**src/rtl/fetch_unit.sv**
```systemverilog
// -----------------------------------------------------------------------------
// fetch_unit
//
// Instruction-fetch stage for the LEGv8 datapath. Owns the 64-bit PC, reads
// four bytes (little-endian) from a byte-wide synchronous instruction memory
// with one cycle of read latency, and presents the assembled 32-bit
// instruction and its PC to decode over a valid/ready handshake. Decode
// returns the next-PC redirect (PCSrc / BranchAddress) with the handshake.
//
// Optional feature: define FETCH_HALT_DETECT_EN to enable HALT detection
// (instruction[31:21] == 11'h7FF). The HALT is still presented to decode;
// its handshake parks the unit in HALTED until reset. Undefined, 11'h7FF is
// an ordinary instruction and `halted` is constant 0.
//
// Parameters:
//   PC_RESET       PC value loaded on reset
//   ADDR_W         instruction-memory byte-address width
//
// Ports:
//   clk            rising-edge clock
//   reset          asynchronous, active-high reset
//   imem_addr      byte address to instruction memory (0 when not reading)
//   imem_rd        read strobe; data returns the following cycle
//   imem_data      byte from memory, valid one cycle after imem_rd
//   instruction    assembled instruction
//   PC             byte address of the held instruction
//   inst_valid     instruction / PC valid for decode
//   inst_ready     decode accepts the current instruction
//   PCSrc          redirect select for the instruction being accepted
//   BranchAddress  redirect target (bits [1:0] ignored)
//   halted         HALT accepted; fetch stopped
// -----------------------------------------------------------------------------
module fetch_unit #(
    parameter logic [63:0] PC_RESET = 64'h0,
    parameter int          ADDR_W   = 12
) (
    input  logic              clk,
    input  logic              reset,
    output logic [ADDR_W-1:0] imem_addr,
    output logic              imem_rd,
    input  logic [7:0]        imem_data,
    output logic [31:0]       instruction,
    output logic [63:0]       PC,
    output logic              inst_valid,
    input  logic              inst_ready,
    input  logic              PCSrc,
    input  logic [63:0]       BranchAddress,
    output logic              halted
);

    typedef enum logic [1:0] {
        S_START  = 2'd0,
        S_FETCH  = 2'd1,
        S_VALID  = 2'd2
`ifdef FETCH_HALT_DETECT_EN
        , S_HALTED = 2'd3
`endif
    } state_t;

    state_t      state_q, state_d;
    logic [2:0]  cnt_q,   cnt_d;
    logic [63:0] pc_q,    pc_d;
    logic [31:0] instr_q, instr_d;

    // NOTE: the reset branch is asynchronous, so a reset mid-FETCH discards
    // partially assembled bytes immediately; all state uses non-blocking
    // assignments so every register samples pre-edge values.
    always_ff @(posedge clk or posedge reset) begin
        if (reset) begin
            state_q <= S_START;
            cnt_q   <= '0;
            pc_q    <= PC_RESET;
            instr_q <= '0;
        end else begin
            state_q <= state_d;
            cnt_q   <= cnt_d;
            pc_q    <= pc_d;
            instr_q <= instr_d;
        end
    end

    // NOTE: every signal written here gets a default first, so no path
    // through the case statement can leave one unassigned and infer a latch.
    always_comb begin
        state_d    = state_q;
        cnt_d      = cnt_q;
        pc_d       = pc_q;
        instr_d    = instr_q;
        imem_rd    = 1'b0;
        imem_addr  = '0;
        inst_valid = 1'b0;
        halted     = 1'b0;

        case (state_q)
            S_START: begin
                state_d = S_FETCH;
                cnt_d   = '0;
            end

            S_FETCH: begin
                // Issue cycles cnt=0..3; the byte address wraps within memory.
                if (cnt_q <= 3'd3) begin
                    imem_rd   = 1'b1;
                    imem_addr = pc_q[ADDR_W-1:0] + ADDR_W'(cnt_q);
                end
                // Capture cycles cnt=1..4 take the byte requested one cycle ago.
                case (cnt_q)
                    3'd1:    instr_d[7:0]   = imem_data;
                    3'd2:    instr_d[15:8]  = imem_data;
                    3'd3:    instr_d[23:16] = imem_data;
                    3'd4:    instr_d[31:24] = imem_data;
                    default: ;
                endcase
                if (cnt_q == 3'd4) begin
                    state_d = S_VALID;
                    cnt_d   = '0;
                end else begin
                    cnt_d = cnt_q + 3'd1;
                end
            end

            S_VALID: begin
                inst_valid = 1'b1;
                if (inst_ready) begin
                    state_d = S_FETCH;
                    cnt_d   = '0;
                    pc_d    = PCSrc ? (BranchAddress & ~64'h3) : (pc_q + 64'd4);
`ifdef FETCH_HALT_DETECT_EN
                    // HALT wins over any redirect and freezes the PC.
                    if (instr_q[31:21] == 11'h7FF) begin
                        state_d = S_HALTED;
                        pc_d    = pc_q;
                    end
`endif
                end
            end

`ifdef FETCH_HALT_DETECT_EN
            S_HALTED: begin
                halted = 1'b1;
            end
`endif

            default: begin
                state_d = S_START;
            end
        endcase
    end

    assign instruction = instr_q;
    assign PC          = pc_q;

endmodule

```
**config.mk**
```make
export PLATFORM = asap7
export DESIGN_NAME = fetch_unit
export DESIGN_NICKNAME = d
export VERILOG_FILES = /design/src/rtl/fetch_unit.sv
export SDC_FILE = /design/constraint.sdc
export NUM_CORES = 1
export LEC_CHECK = 0
export CAP_MARGIN = 20
export CORE_ASPECT_RATIO = 1.1
export CORE_UTILIZATION = 23
export CORNER = TC
export CTS_CLUSTER_DIAMETER = 5
export CTS_CLUSTER_SIZE = 8
export DETAILED_ROUTE_END_ITERATION = 6
export DONT_BUFFER_PORTS = 1
export GPL_TIMING_DRIVEN = 0
export MAX_ROUTING_LAYER = M5
export PLACE_DENSITY = 0.36
export SYNTH_ARGS = -nofsm -noshare
export SYNTH_HDL_FRONTEND = slang
export SYNTH_SLANG_ARGS = --single-unit
```
**constraint.sdc**
```tcl
# times in ps, capacitances in fF
create_clock -name clk -period 560 [get_ports clk]
set_input_delay 56 -clock clk [delete_from_list [all_inputs] [get_ports clk]]
set_output_delay 56 -clock clk [all_outputs]
set_load 0.5 [all_outputs]
```
# After elaboration in Yosys (flattened, before gate mapping)
# Index checks and enable logic that the tools add are counted.
# classes
add_sub_neg,3
n_lt_le_gt_ge,1
eq_ne,8
muxes,12
reduce_logical,9
# ops
operator,count
adder 64 x 3 -> 64 bit (second input constant),1
two-way mux 64 bit,1
two-way mux 12 bit,2
AND reduction 2 bit,7
adder 12 x 3 -> 12 bit,1
case mux 3 bit (3 select lines),1
equality test 3 x 2 -> 1 bit (second input constant),2
two-way mux 3 bit,2
case mux 2 bit (3 select lines),1
two-way mux 2 bit,2
!= test 2 bit (second input constant),2
adder 3 x 1 -> 3 bit (second input constant),1
equality test 3 x 1 -> 1 bit (second input constant),1
equality test 3 bit (second input constant),1
less-or-equal comparator 3 x 2 -> 1 bit (second input constant),1
two-way mux 1 bit,3
nonzero test 3 bit,1
equality test 2 x 1 -> 1 bit (second input constant),1
equality test 2 bit (second input constant),1
logical NOT 2 bit,1
# word_totals
reg_bits,101
input_bits,76
out_inout_bits,111
word_cells,40

# Longest topological paths before layout
# Gate-level depths: netlist (run 1).
# logic_depth
ltp_word,3
mapped_depth,9

# Worst setup path before layout (run 1)
# No wires, ideal clock.
# synth_timing
path_kind,reg-to-reg
start,register pc_q[3] (netlist: PC[3])
end,register pc_q[50] (netlist: PC[50])
arrival_time_ps,343.2
path_slack_ps,208.3
stages_incl_launch_ff,9
path_buffers,3
cell_sequence,DFFASRHQNx1 > OR4x1 > BUFx6f > OR3x1 > BUFx6f > OR5x1 > BUFx6f > OR3x1 > OA211x2
# synth_via
elab_chain_len,2
# synth_rtl
item,line,source
from (decl),62,"logic [63:0] pc_q, pc_d;"
from (signal assigned),77,pc_q <= pc_d;
adder 64 x 3 -> 64 bit,127,pc_d = PCSrc ? (BranchAddress & ~64'h3) : (pc_q + 64'd4);
two-way mux 64 bit,127,
# No other way between the ends.
# A chain may end at the register's enable or synchronous reset.

# Worst setup path after layout (run 1)
# layout_timing
start,register pc_q[3] (netlist: PC[3])
end,register pc_q[57] (netlist: PC[57])
# The elaborated chain is that of the path after synthesis.

==> results of run 1 <==
-- path summary, 6_finish.rpt --
path | from | to | slack, ps
max | PC[3] | PC[57] | 153
min | reset | instruction[24] | 6
max reg2reg | PC[3] | PC[57] | 153
min reg2reg | cnt_q[2] | cnt_q[2] | 63
max in group asynchronous | reset | PC[34] | 493
min in group clk | imem_data[4] | instruction[4] | 8
-- flip-flops by register name, indices dropped and copies added, names as in the netlist --
name	count
cnt_q	3
instruction	32
PC	62
state_q	2
-- metal layers --
metal  track usage, %  share of wire, %  vias up
M3               17.1                47      470
M2               18.9                40     4603
M1                  -                 -     2806
M4               3.28               8.4      112
M6                  -                 0        0
M5               2.98               4.5        0
M7                  -                 0        -
-- power by group --
part | internal (mW) | switching (mW)
logic | 0.180 | 0.192
clock network | 0.0430 | 0.0781
registers | 0.322 | 0.0941
-- worst reg2reg max path, delay by kind of cell, from the launching register on --
kind | cells | stage delay [ps]
simple gates | 4 | 207
compound gates | 1 | 24
buf+inv | 2 | 73
flops | 1 | 86
-- cell type report --
type                       instances  area (um2)  share of cell area [%]
multi-input combinational        454        46.0                    42.4
sequential                        99        37.5                    34.6
inverter                         115        5.06                    4.66
buffer                            62        4.81                    4.43
timing repair buffer              54        4.68                    4.31
tap                              154        4.49                    4.14
tie                              102        4.46                    4.11
clock buffer                      12        1.27                    1.17
clock inverter                     3       0.277                   0.255
-- cells by family after synthesis --
group,Yosys count
AND/OR/NAND/NOR,262
flip-flops,99
buffers and inverters,177
AO/OA/AOI/OAI,192
other,2
-- timing repair --
item	CTS	global route
hold buffers	46	5
endpoints found under the setup margin	0	0
hold endpoints to repair	89	6
-- metrics by stage --
step	instances	cell area, um2	utilization [%]	hold slack [ps]	power, mW
2_1_floorplan	832	97.8	-	60.3	0.723
3_3_place_gp	986	102	25.7	62.8	0.795
3_5_place_dp	989	103	25.9	60.5	0.795
4_1_cts	1050	108	27.1	0.662	0.923
5_1_grt	1055	109	27.2	0.322	0.957
6_report	1055	109	27.2	5.92	0.909
-- cells in the final DEF (no fill, tap or decap), drive strengths merged --
cell,n
OA211,14
TIELO,3
AO21,40
AO221,3
AND5,10
TIEHI,99
NOR3,4
OAI22,5
OAI21,18
AND2,21
OA22,1
OR2,10
NAND2,46
AND4,9
AOI21,5
AOI211,3
OR4,27
AND3,25
AOI22,6
DFFASRHQN,99
BUF,128
AO32,26
NOR2,26
OR3,64
OR5,20
OA21,58
OA33,6
OA31,1
AO22,6
INV,118
==> metrics.txt, run 1 <==
adder-cell share of the synthesized area 0%; pwr/cell area 8380 nW/um2; TNS Setup 0 ps; vias 7991; count of cells along the worst register-to-register path 7; max cap viols 0; Buf/Inv on CP 2; fraction of registers with async set/reset 100%; synthesized area 93.4 um2; Antenna diodes 0; chip height 23.1 um; relative slew slack 63.6%; cts repair resizes 0; Setup Skew 6.67 ps; post-route minimum period 407 ps; CTS tree done; Seq/Total Area, Yosys 40.2%; M2 WL 1.41 mm; Max VDD drop 0.00147 V; leakage dissipation 73.1 nW; first-pass GRT wire length 4.96 mm; nets@finish 973; M4 WL 300 um; Final Cycle Share 72.7%; Vias/cell 7.57; WL per Instance 3.37 um; vias in the first global route 7167; detailed router's first-iteration violation count 196; post-synthesis simple-gate area fraction 26.3%; Distinct cells, synth 31; first drt pass iteration count 3; Die X 21.2 um; Worst path slowest cell DFFASRHQNx1; CP required 616 ps; Data arrival, critical path 463 ps; synth top area cells DFFASRHQNx1 (40%), OA21x2 (6.3%), OR3x1 (6.0%), INVx1 (5.4%), BUFx2 (4.5%); # Post-CTS Setup Buffers 0; grt total ovfl 0; Port Buf Inserts 0; htree depth 3; M3 WL 1.68 mm; Synth top area share 40.2%; Synth Register Bits 99; most frequent cells after synthesis INVx1 (115), DFFASRHQNx1 (99), OR3x1 (64); final slew viol count 0; Crit. End Element register; hold crit path type primary input to async pin; Crit path max-delay family simple AND/OR/NAND/NOR gates; yosys warns 1; Avg Cell Area, Syn 0.128 um2; xor/xnor share of the synthesized area 0%; Num CTS Buffers 9; clock latency on the worst-skew pair 74 ps; worst stage delay on the critical path 86 ps; DRC violations left 0; final setup violating endpoints 0; main combinational cell family by area after synthesis simple AND/OR/NAND/NOR gates; Filler Cell Count 1936; Setup WS post-layout 153 ps; pin count of the biggest net entering global routing 29; Area Overhead vs Synth 16.2%; post-synthesis compound-gate area fraction 22.9%; # rows 77; Longest Clk Path Bufs 2; share of cells above drive strength 1 27.0%; Core ar. 399 um2; Fmax 2460 MHz; slew of the pin with the lowest slew margin 116 ps; Final Hold Fails 0; RSZ-0062 raised after global routing no; WL final 3.56 mm; Worst-path clk slew 33 ps; DP Worst Slack 165 ps; area leader, netlist DFFASRHQNx1; Placer Congestion 0.614; Critical Path Stages 7; crit path kind register to register; total track usage 11.2%; top_reg_cell synth DFFASRHQNx1; Cells after Synth 732; Setup crit start kind register; Initial Util 23.4%; clk sinks 99; Routed Antenna Nets 0; top-count cell post-synth INVx1; Ports 187; crit path max fanout 10; Critical Path, Cell by Cell OR4x1 > BUFx6f > NOR3x1 > AND4x1 > BUFx2 > AND5x1 > OA21x2; post-DP HPWL 2.66 mm; Die ar. 491 um2; status complete, no violations; clk root buf BUFx4
(Power assumes the default switching activity.)
==> run 2, diff against run 1 <==
Settings changed: ABC_AREA set to 1, PLACE_DENSITY 0.36 to 0.37.
Clock period 560 ps to 355 ps, I/O delays scaled along.
==> run 2 against run 1 <==
Effect of this change: maximum frequency grew 33%; clock skew is 2.9 ps lower; synthesized cell count is 29% higher; wire length is 11% higher; sequential power grew 93%; largest cell class unchanged; combinational power increased to 2.5 times the previous value; utilization increased by 0.50 points; global-route usage decreased by 0.65 points; first-iteration DRC count decreased by 11%.
==> metrics.txt, run 2 <==
Num CTS Buffers 9; Setup Skew 3.81 ps; WL per Instance 2.94 um; Routed Antenna Nets 0; Synth top area share 33.2%; worst stage delay on the critical path 76 ps; commonest non-fill, non-tap cell in the layout NOR2x1; TNS Setup 0 ps; Fmax 3250 MHz; first-pass GRT wire length 5.57 mm; Worst-path clk slew 21 ps; detailed router's first-iteration violation count 174; # rows 85; chip height 25.3 um; Placer Congestion 0.628; multi-input logic area 65.7 um2; max FFs per register 62; Core ar. 485 um2; pin count of the biggest net entering global routing 38; cts repair resizes 0; vias 9110; hold-fix buffers at CTS 113; switch share 46.4%; Setup crit start kind register; first drt pass iteration count 3; Cells after Synth 947; share of cells above drive strength 1 22.8%; crit path max fanout 10; Net Switching 922 uW; Max VDD drop 0.00291 V; Reg power frac 40.3%; final setup violating endpoints 0; Reg2Reg Setup Slack 48 ps; final slew viol count 0; top-count cell post-synth NOR2x1; CP required 400 ps; Port Buf Inserts 0; hold crit path type primary input to register; Crit path max-delay family buffers and inverters; Clock Power Share 12.9%; yosys warns 1; RSZ-0062 raised after global routing no; crit path kind register to register; synthesized area 113 um2; Critical Path, Cell by Cell NAND2x1 > NOR2x1 > BUFx2 > BUFx2 > NAND2x1 > AOI21x1 > AOI21x1; clk sinks 99; top_reg_cell synth DFFASRHQNx1; total track usage 10.6%; max cap viols 0; Die X 23.1 um; grt total ovfl 0; most frequent cells after synthesis NOR2x1 (161), NAND2x1 (130), INVx1 (124); leakage dissipation 92.0 nW; Data arrival, critical path 352 ps; synth top area cells DFFASRHQNx1 (33%), NOR2x1 (12%), NAND2x1 (10%), OAI21x1 (9.7%), AO21x1 (8.4%); Synth Register Bits 99; WL final 3.96 mm; Final Total Pwr 1.99 mW; Crit. End Element register; Area Overhead vs Synth 18.8%; htree depth 3; Longest Clk Path Bufs 2; Gate power share 46.7%; Initial Util 23.3%; Final Cycle Share 86.5%; post-route minimum period 307 ps; Ports 187; Filler Cell Count 2418; Avg Cell Area, Syn 0.119 um2; Pint 1.07 mW; Antenna diodes 0; Die ar. 584 um2; status complete, no violations; Worst path slowest cell DFFASRHQNx1; pwr/cell area 14800 nW/um2; Buf/Inv on CP 2; Seq/Total Area, Yosys 33.2%; fraction of registers with async set/reset 100%; Final Hold Fails 0; Distinct cells, synth 33; relative slew slack 58.0%; post-DP HPWL 3.20 mm; DRC violations left 0; clk root buf BUFx8; CTS tree done; clock latency on the worst-skew pair 62 ps; Vias/cell 6.75; Sequential Area 37.5 um2; nets@finish 1250; vias in the first global route 8447; most frequent cells in the layout NOR2x1 (161), BUFx2 (142), NAND2x1 (130), INVx1 (123), AO21x1 (109); area leader, netlist DFFASRHQNx1; # Post-CTS Setup Buffers 0; slew of the pin with the lowest slew margin 134 ps
==> run 2: final timing paths <==
path	endpoint	startpoint	cells past startpoint
setup / recovery	PC[34]	state_q[0]	7
hold / removal	PC[15]	BranchAddress[15]	4
setup reg to reg	PC[34]	state_q[0]	7
hold reg to reg	PC[29]	PC[29]	1
max in group asynchronous	PC[29]	reset	5
min in group asynchronous	PC[23]	reset	4
==> run 2: cell type report <==
class | instances | share of cell area [%]
buffer | 45 | 2.99
clock inverter | 7 | 0.966
clock buffer | 9 | 1.17
tie | 102 | 3.32
tap | 170 | 3.69
timing repair buffer | 116 | 6.75
inverter | 129 | 4.31
multi-input combinational | 672 | 48.9
sequential | 99 | 27.9
==> run 2: kinds of logic (layout without fill, tap and decap cells) <==
group,after synthesis,after routing,synth area share (%)
flip-flops,99,99,33.2
buffers and inverters,174,306,8.65
AND/OR/NAND/NOR,395,395,32.4
AO/OA/AOI/OAI,277,277,25.7
other,2,102,0.0773
==> run 2: metal layers <==
metal / GRT usage [%] / routed length, um / up-vias
M7: - / 0 / -
M6: - / 0 / 0
M5: 2.21 / 130 / 0
M4: 2.57 / 266 / 119
M3: 16.5 / 1930 / 408
M2: 18.4 / 1630 / 5225
M1: - / - / 3358
==> run 2: stage by stage <==
step | utilization, % | cell area (um2) | worst slack (ps) | instances | hold WS (ps)
after floorplan | - | 117 | 57.0 | 1047 | 41.6
after global placement | 25.3 | 122 | -69.8 | 1217 | 42.3
after detailed placement | 25.4 | 123 | 45.3 | 1219 | 41.6
after CTS | 27.7 | 134 | 41.9 | 1348 | 0.378
after global routing | 27.7 | 134 | 30.5 | 1349 | 3.50
final | 27.7 | 134 | 47.8 | 1349 | 7.90
==> run 2: tightest hold or removal path, cell delays in order <==
cell	delay (ps)
NOR2x1	7
AO21x1	14
NOR2x1	10
AO21x1	17
==> run 2: power by group through the flow <==
| stage | Clock, mW | Sequential [mW] | Combinational (mW) |
|---|---|---|---|
| floorplan | 0 | 0.768 | 0.778 |
| global placement | 0 | 0.818 | 0.901 |
| detailed placement | 0 | 0.815 | 0.905 |
| CTS | 0.264 | 0.806 | 0.945 |
| global route | 0.274 | 0.821 | 0.995 |
| finish | 0.257 | 0.802 | 0.930 |
==> run 3, diff against run 2 <==
Settings changed: CORE_UTILIZATION 23 to 58, PLACE_DENSITY 0.37 to 0.76.
Clock period 355 ps to 260 ps, I/O delays scaled along.
==> run 3 against run 2 <==
Effect of this change: the flow now finishes with violations (negative setup slack); final cell count increased by 7.0%; global-route usage increased by 9.1 points; clock skew increased by 3.1 ps; clock power increased by 10%; via count increased by 9.5%; cell area increased by 11%; count of clock-buffer cells in the layout unchanged; maximum frequency increased by 4.7%; sequential cell count unchanged; critical path type unchanged; critical endpoint is now PC[52].
==> metrics.txt, run 3 (synthesis gave the netlist of run 2 again) <==
status finished, violations left; violated checks negative setup slack; Die ar. 255 um2; M3 WL 1.67 mm; Net Switching 1.31 mW; clk root buf BUFx4; Ports 187; Longest Clk Path Bufs 2; first drt pass iteration count 4; detailed router's first-iteration violation count 163; switch share 45.2%; final slew viol count 0; Num CTS Buffers 9; worst stage delay on the critical path 74 ps; Setup Skew 6.93 ps; Clock Power Share 9.7%; grt total ovfl 0; Gate power share 54.5%; Worst path slowest cell DFFASRHQNx1; slew of the pin with the lowest slew margin 138 ps; crit path max fanout 5; Max VDD drop 0.00603 V; CTS tree done; Final Instance Area 149 um2; Routed Antenna Nets 0; Initial Util 59.5%; Setup crit start PC[2]; DR top layer M5; commonest non-fill, non-tap cell in the layout BUFx2; final setup violating endpoints 63; RSZ-0062 raised after global routing yes; crit path kind register to register; Data arrival, critical path 345 ps; nets@finish 1409; clock latency on the worst-skew pair 72 ps; hold crit path type primary input to register; first-pass GRT wire length 4.85 mm; Hold Startpoint imem_data[5]; pwr/cell area 19500 nW/um2; most frequent cells in the layout BUFx2 (208), NOR2x1 (141), INVx1 (120), NAND2x1 (114), AO21x1 (109); vias in the first global route 9171; post-route minimum period 294 ps; CP required 312 ps; Port Buf Inserts 0; Reg power frac 35.7%; Pint 1.59 mW; vias 9976; Die X 15.3 um; pin count of the biggest net entering global routing 44; TNS Setup -1126 ps; max FFs per register 62; leakage dissipation 114 nW; WL per Instance 2.23 um; htree depth 3; # rows 53; DRC violations left 0; Placer Congestion 0.668; Post-DP Area 122 um2; Core ar. 190 um2; WL final 3.23 mm; Vias/cell 6.91; Area Overhead vs Synth 31.9%; total track usage 19.7%; chip height 16.6 um; Final Hold Fails 0; post-DP HPWL 2.36 mm; clk sinks 99; Setup WS post-layout -33.6 ps; Antenna diodes 0; relative slew slack 56.9%; M2 WL 1.03 mm; Setup crit start kind register; share of cells above drive strength 1 35.1%; M4 WL 422 um; max cap viols 0; Crit. End Element register; Fmax 3410 MHz; Critical Path, Cell by Cell NOR2x2 > NAND2x2 > NOR2x2 > NAND2x2 > INVx3 > NAND2x1 > OR2x2 > AOI21x1 > OAI21x1; Worst-path clk slew 35 ps; Final Cycle Share 113%; reg-to-reg startpoint PC[2]
run 3: cell types whose count changed in the layout (fill, tap and decap cells not counted), moves of 16 or more:
cell,before,now
BUFx2,142,208
NOR2x1,161,141
NAND2x1,130,114
BUFx6f,2,20
BUFx3,9,82
NAND2x2,8,24
NOR2x2,9,29
run 3: layout make-up:
| type | instances | area (um2) |
|---|---|---|
| clock inverters | 7 | 1.68 |
| fillers | 956 | 41.0 |
| clock buffers | 9 | 0.919 |
| plain buffers | 45 | 4.62 |
| multi-input cells | 672 | 68.3 |
| inverters | 129 | 5.88 |
| tie cells | 102 | 4.46 |
| flip-flops and latches | 99 | 37.5 |
| repair buffers | 275 | 22.7 |
| well taps | 106 | 3.09 |
run 3: power by group through the flow:
stage	logic, mW	clock network, mW	registers, mW
after detailed placement	1.20	0	1.10
after global routing	1.66	0.294	1.05
after CTS	1.48	0.281	1.03
after global placement	1.19	0	1.09
final	1.59	0.283	1.04
after floorplan	1.07	0	1.05
run 3: through the flow:
step | hold WS [ps] | worst slack (ps) | power [mW] | instances | util, %
2_1_floorplan | 32.1 | -12.1 | 2.11 | 1047 | -
3_3_place_gp | 32.7 | -37.7 | 2.28 | 1153 | 63.6
3_5_place_dp | 28.8 | -38.9 | 2.30 | 1155 | 64.0
4_1_cts | 0.000562 | -28.0 | 2.80 | 1412 | 76.0
5_1_grt | 0.265 | -40.3 | 3.01 | 1444 | 78.4
6_report | 2.51 | -33.6 | 2.91 | 1444 | 78.4
run 3: critical path: cells and delay by family (launching register included):
family | cells | cell delay, ps
simple gates | 6 | 156
flops | 1 | 74
compound gates | 2 | 24
buf+inv | 1 | 16
run 3: what timing repair did:
action                                 CTS  global route
setup endpoints to repair               94           102
resized for setup                       35            33
endpoints found under the hold margin  144             7
cloned                                   1             0
setup buffers                           60            26
pin swaps                               51            37
hold buffers                           180             7
run 3: worst paths after layout:
kind | endpoint | slack [ps] | cells past startpoint
min in group asynchronous | PC[59] | 17 | 6
worst max register to register | PC[52] | -34 | 9
max in group asynchronous | PC[6] | 162 | 7
worst min-delay path | instruction[29] | 3 | 4
worst max-delay path | PC[52] | -34 | 9
worst min register to register | instruction[29] | 70 | 2
run 3: per-layer routing:
| layer | up-vias | global-route usage [%] |
|---|---|---|
| M1 | 3677 | - |
| M2 | 5342 | 33.5 |
| M3 | 839 | 32.7 |
| M4 | 118 | 4.32 |
| M5 | 0 | 2.95 |
| M6 | 0 | - |
| M7 | - | - |
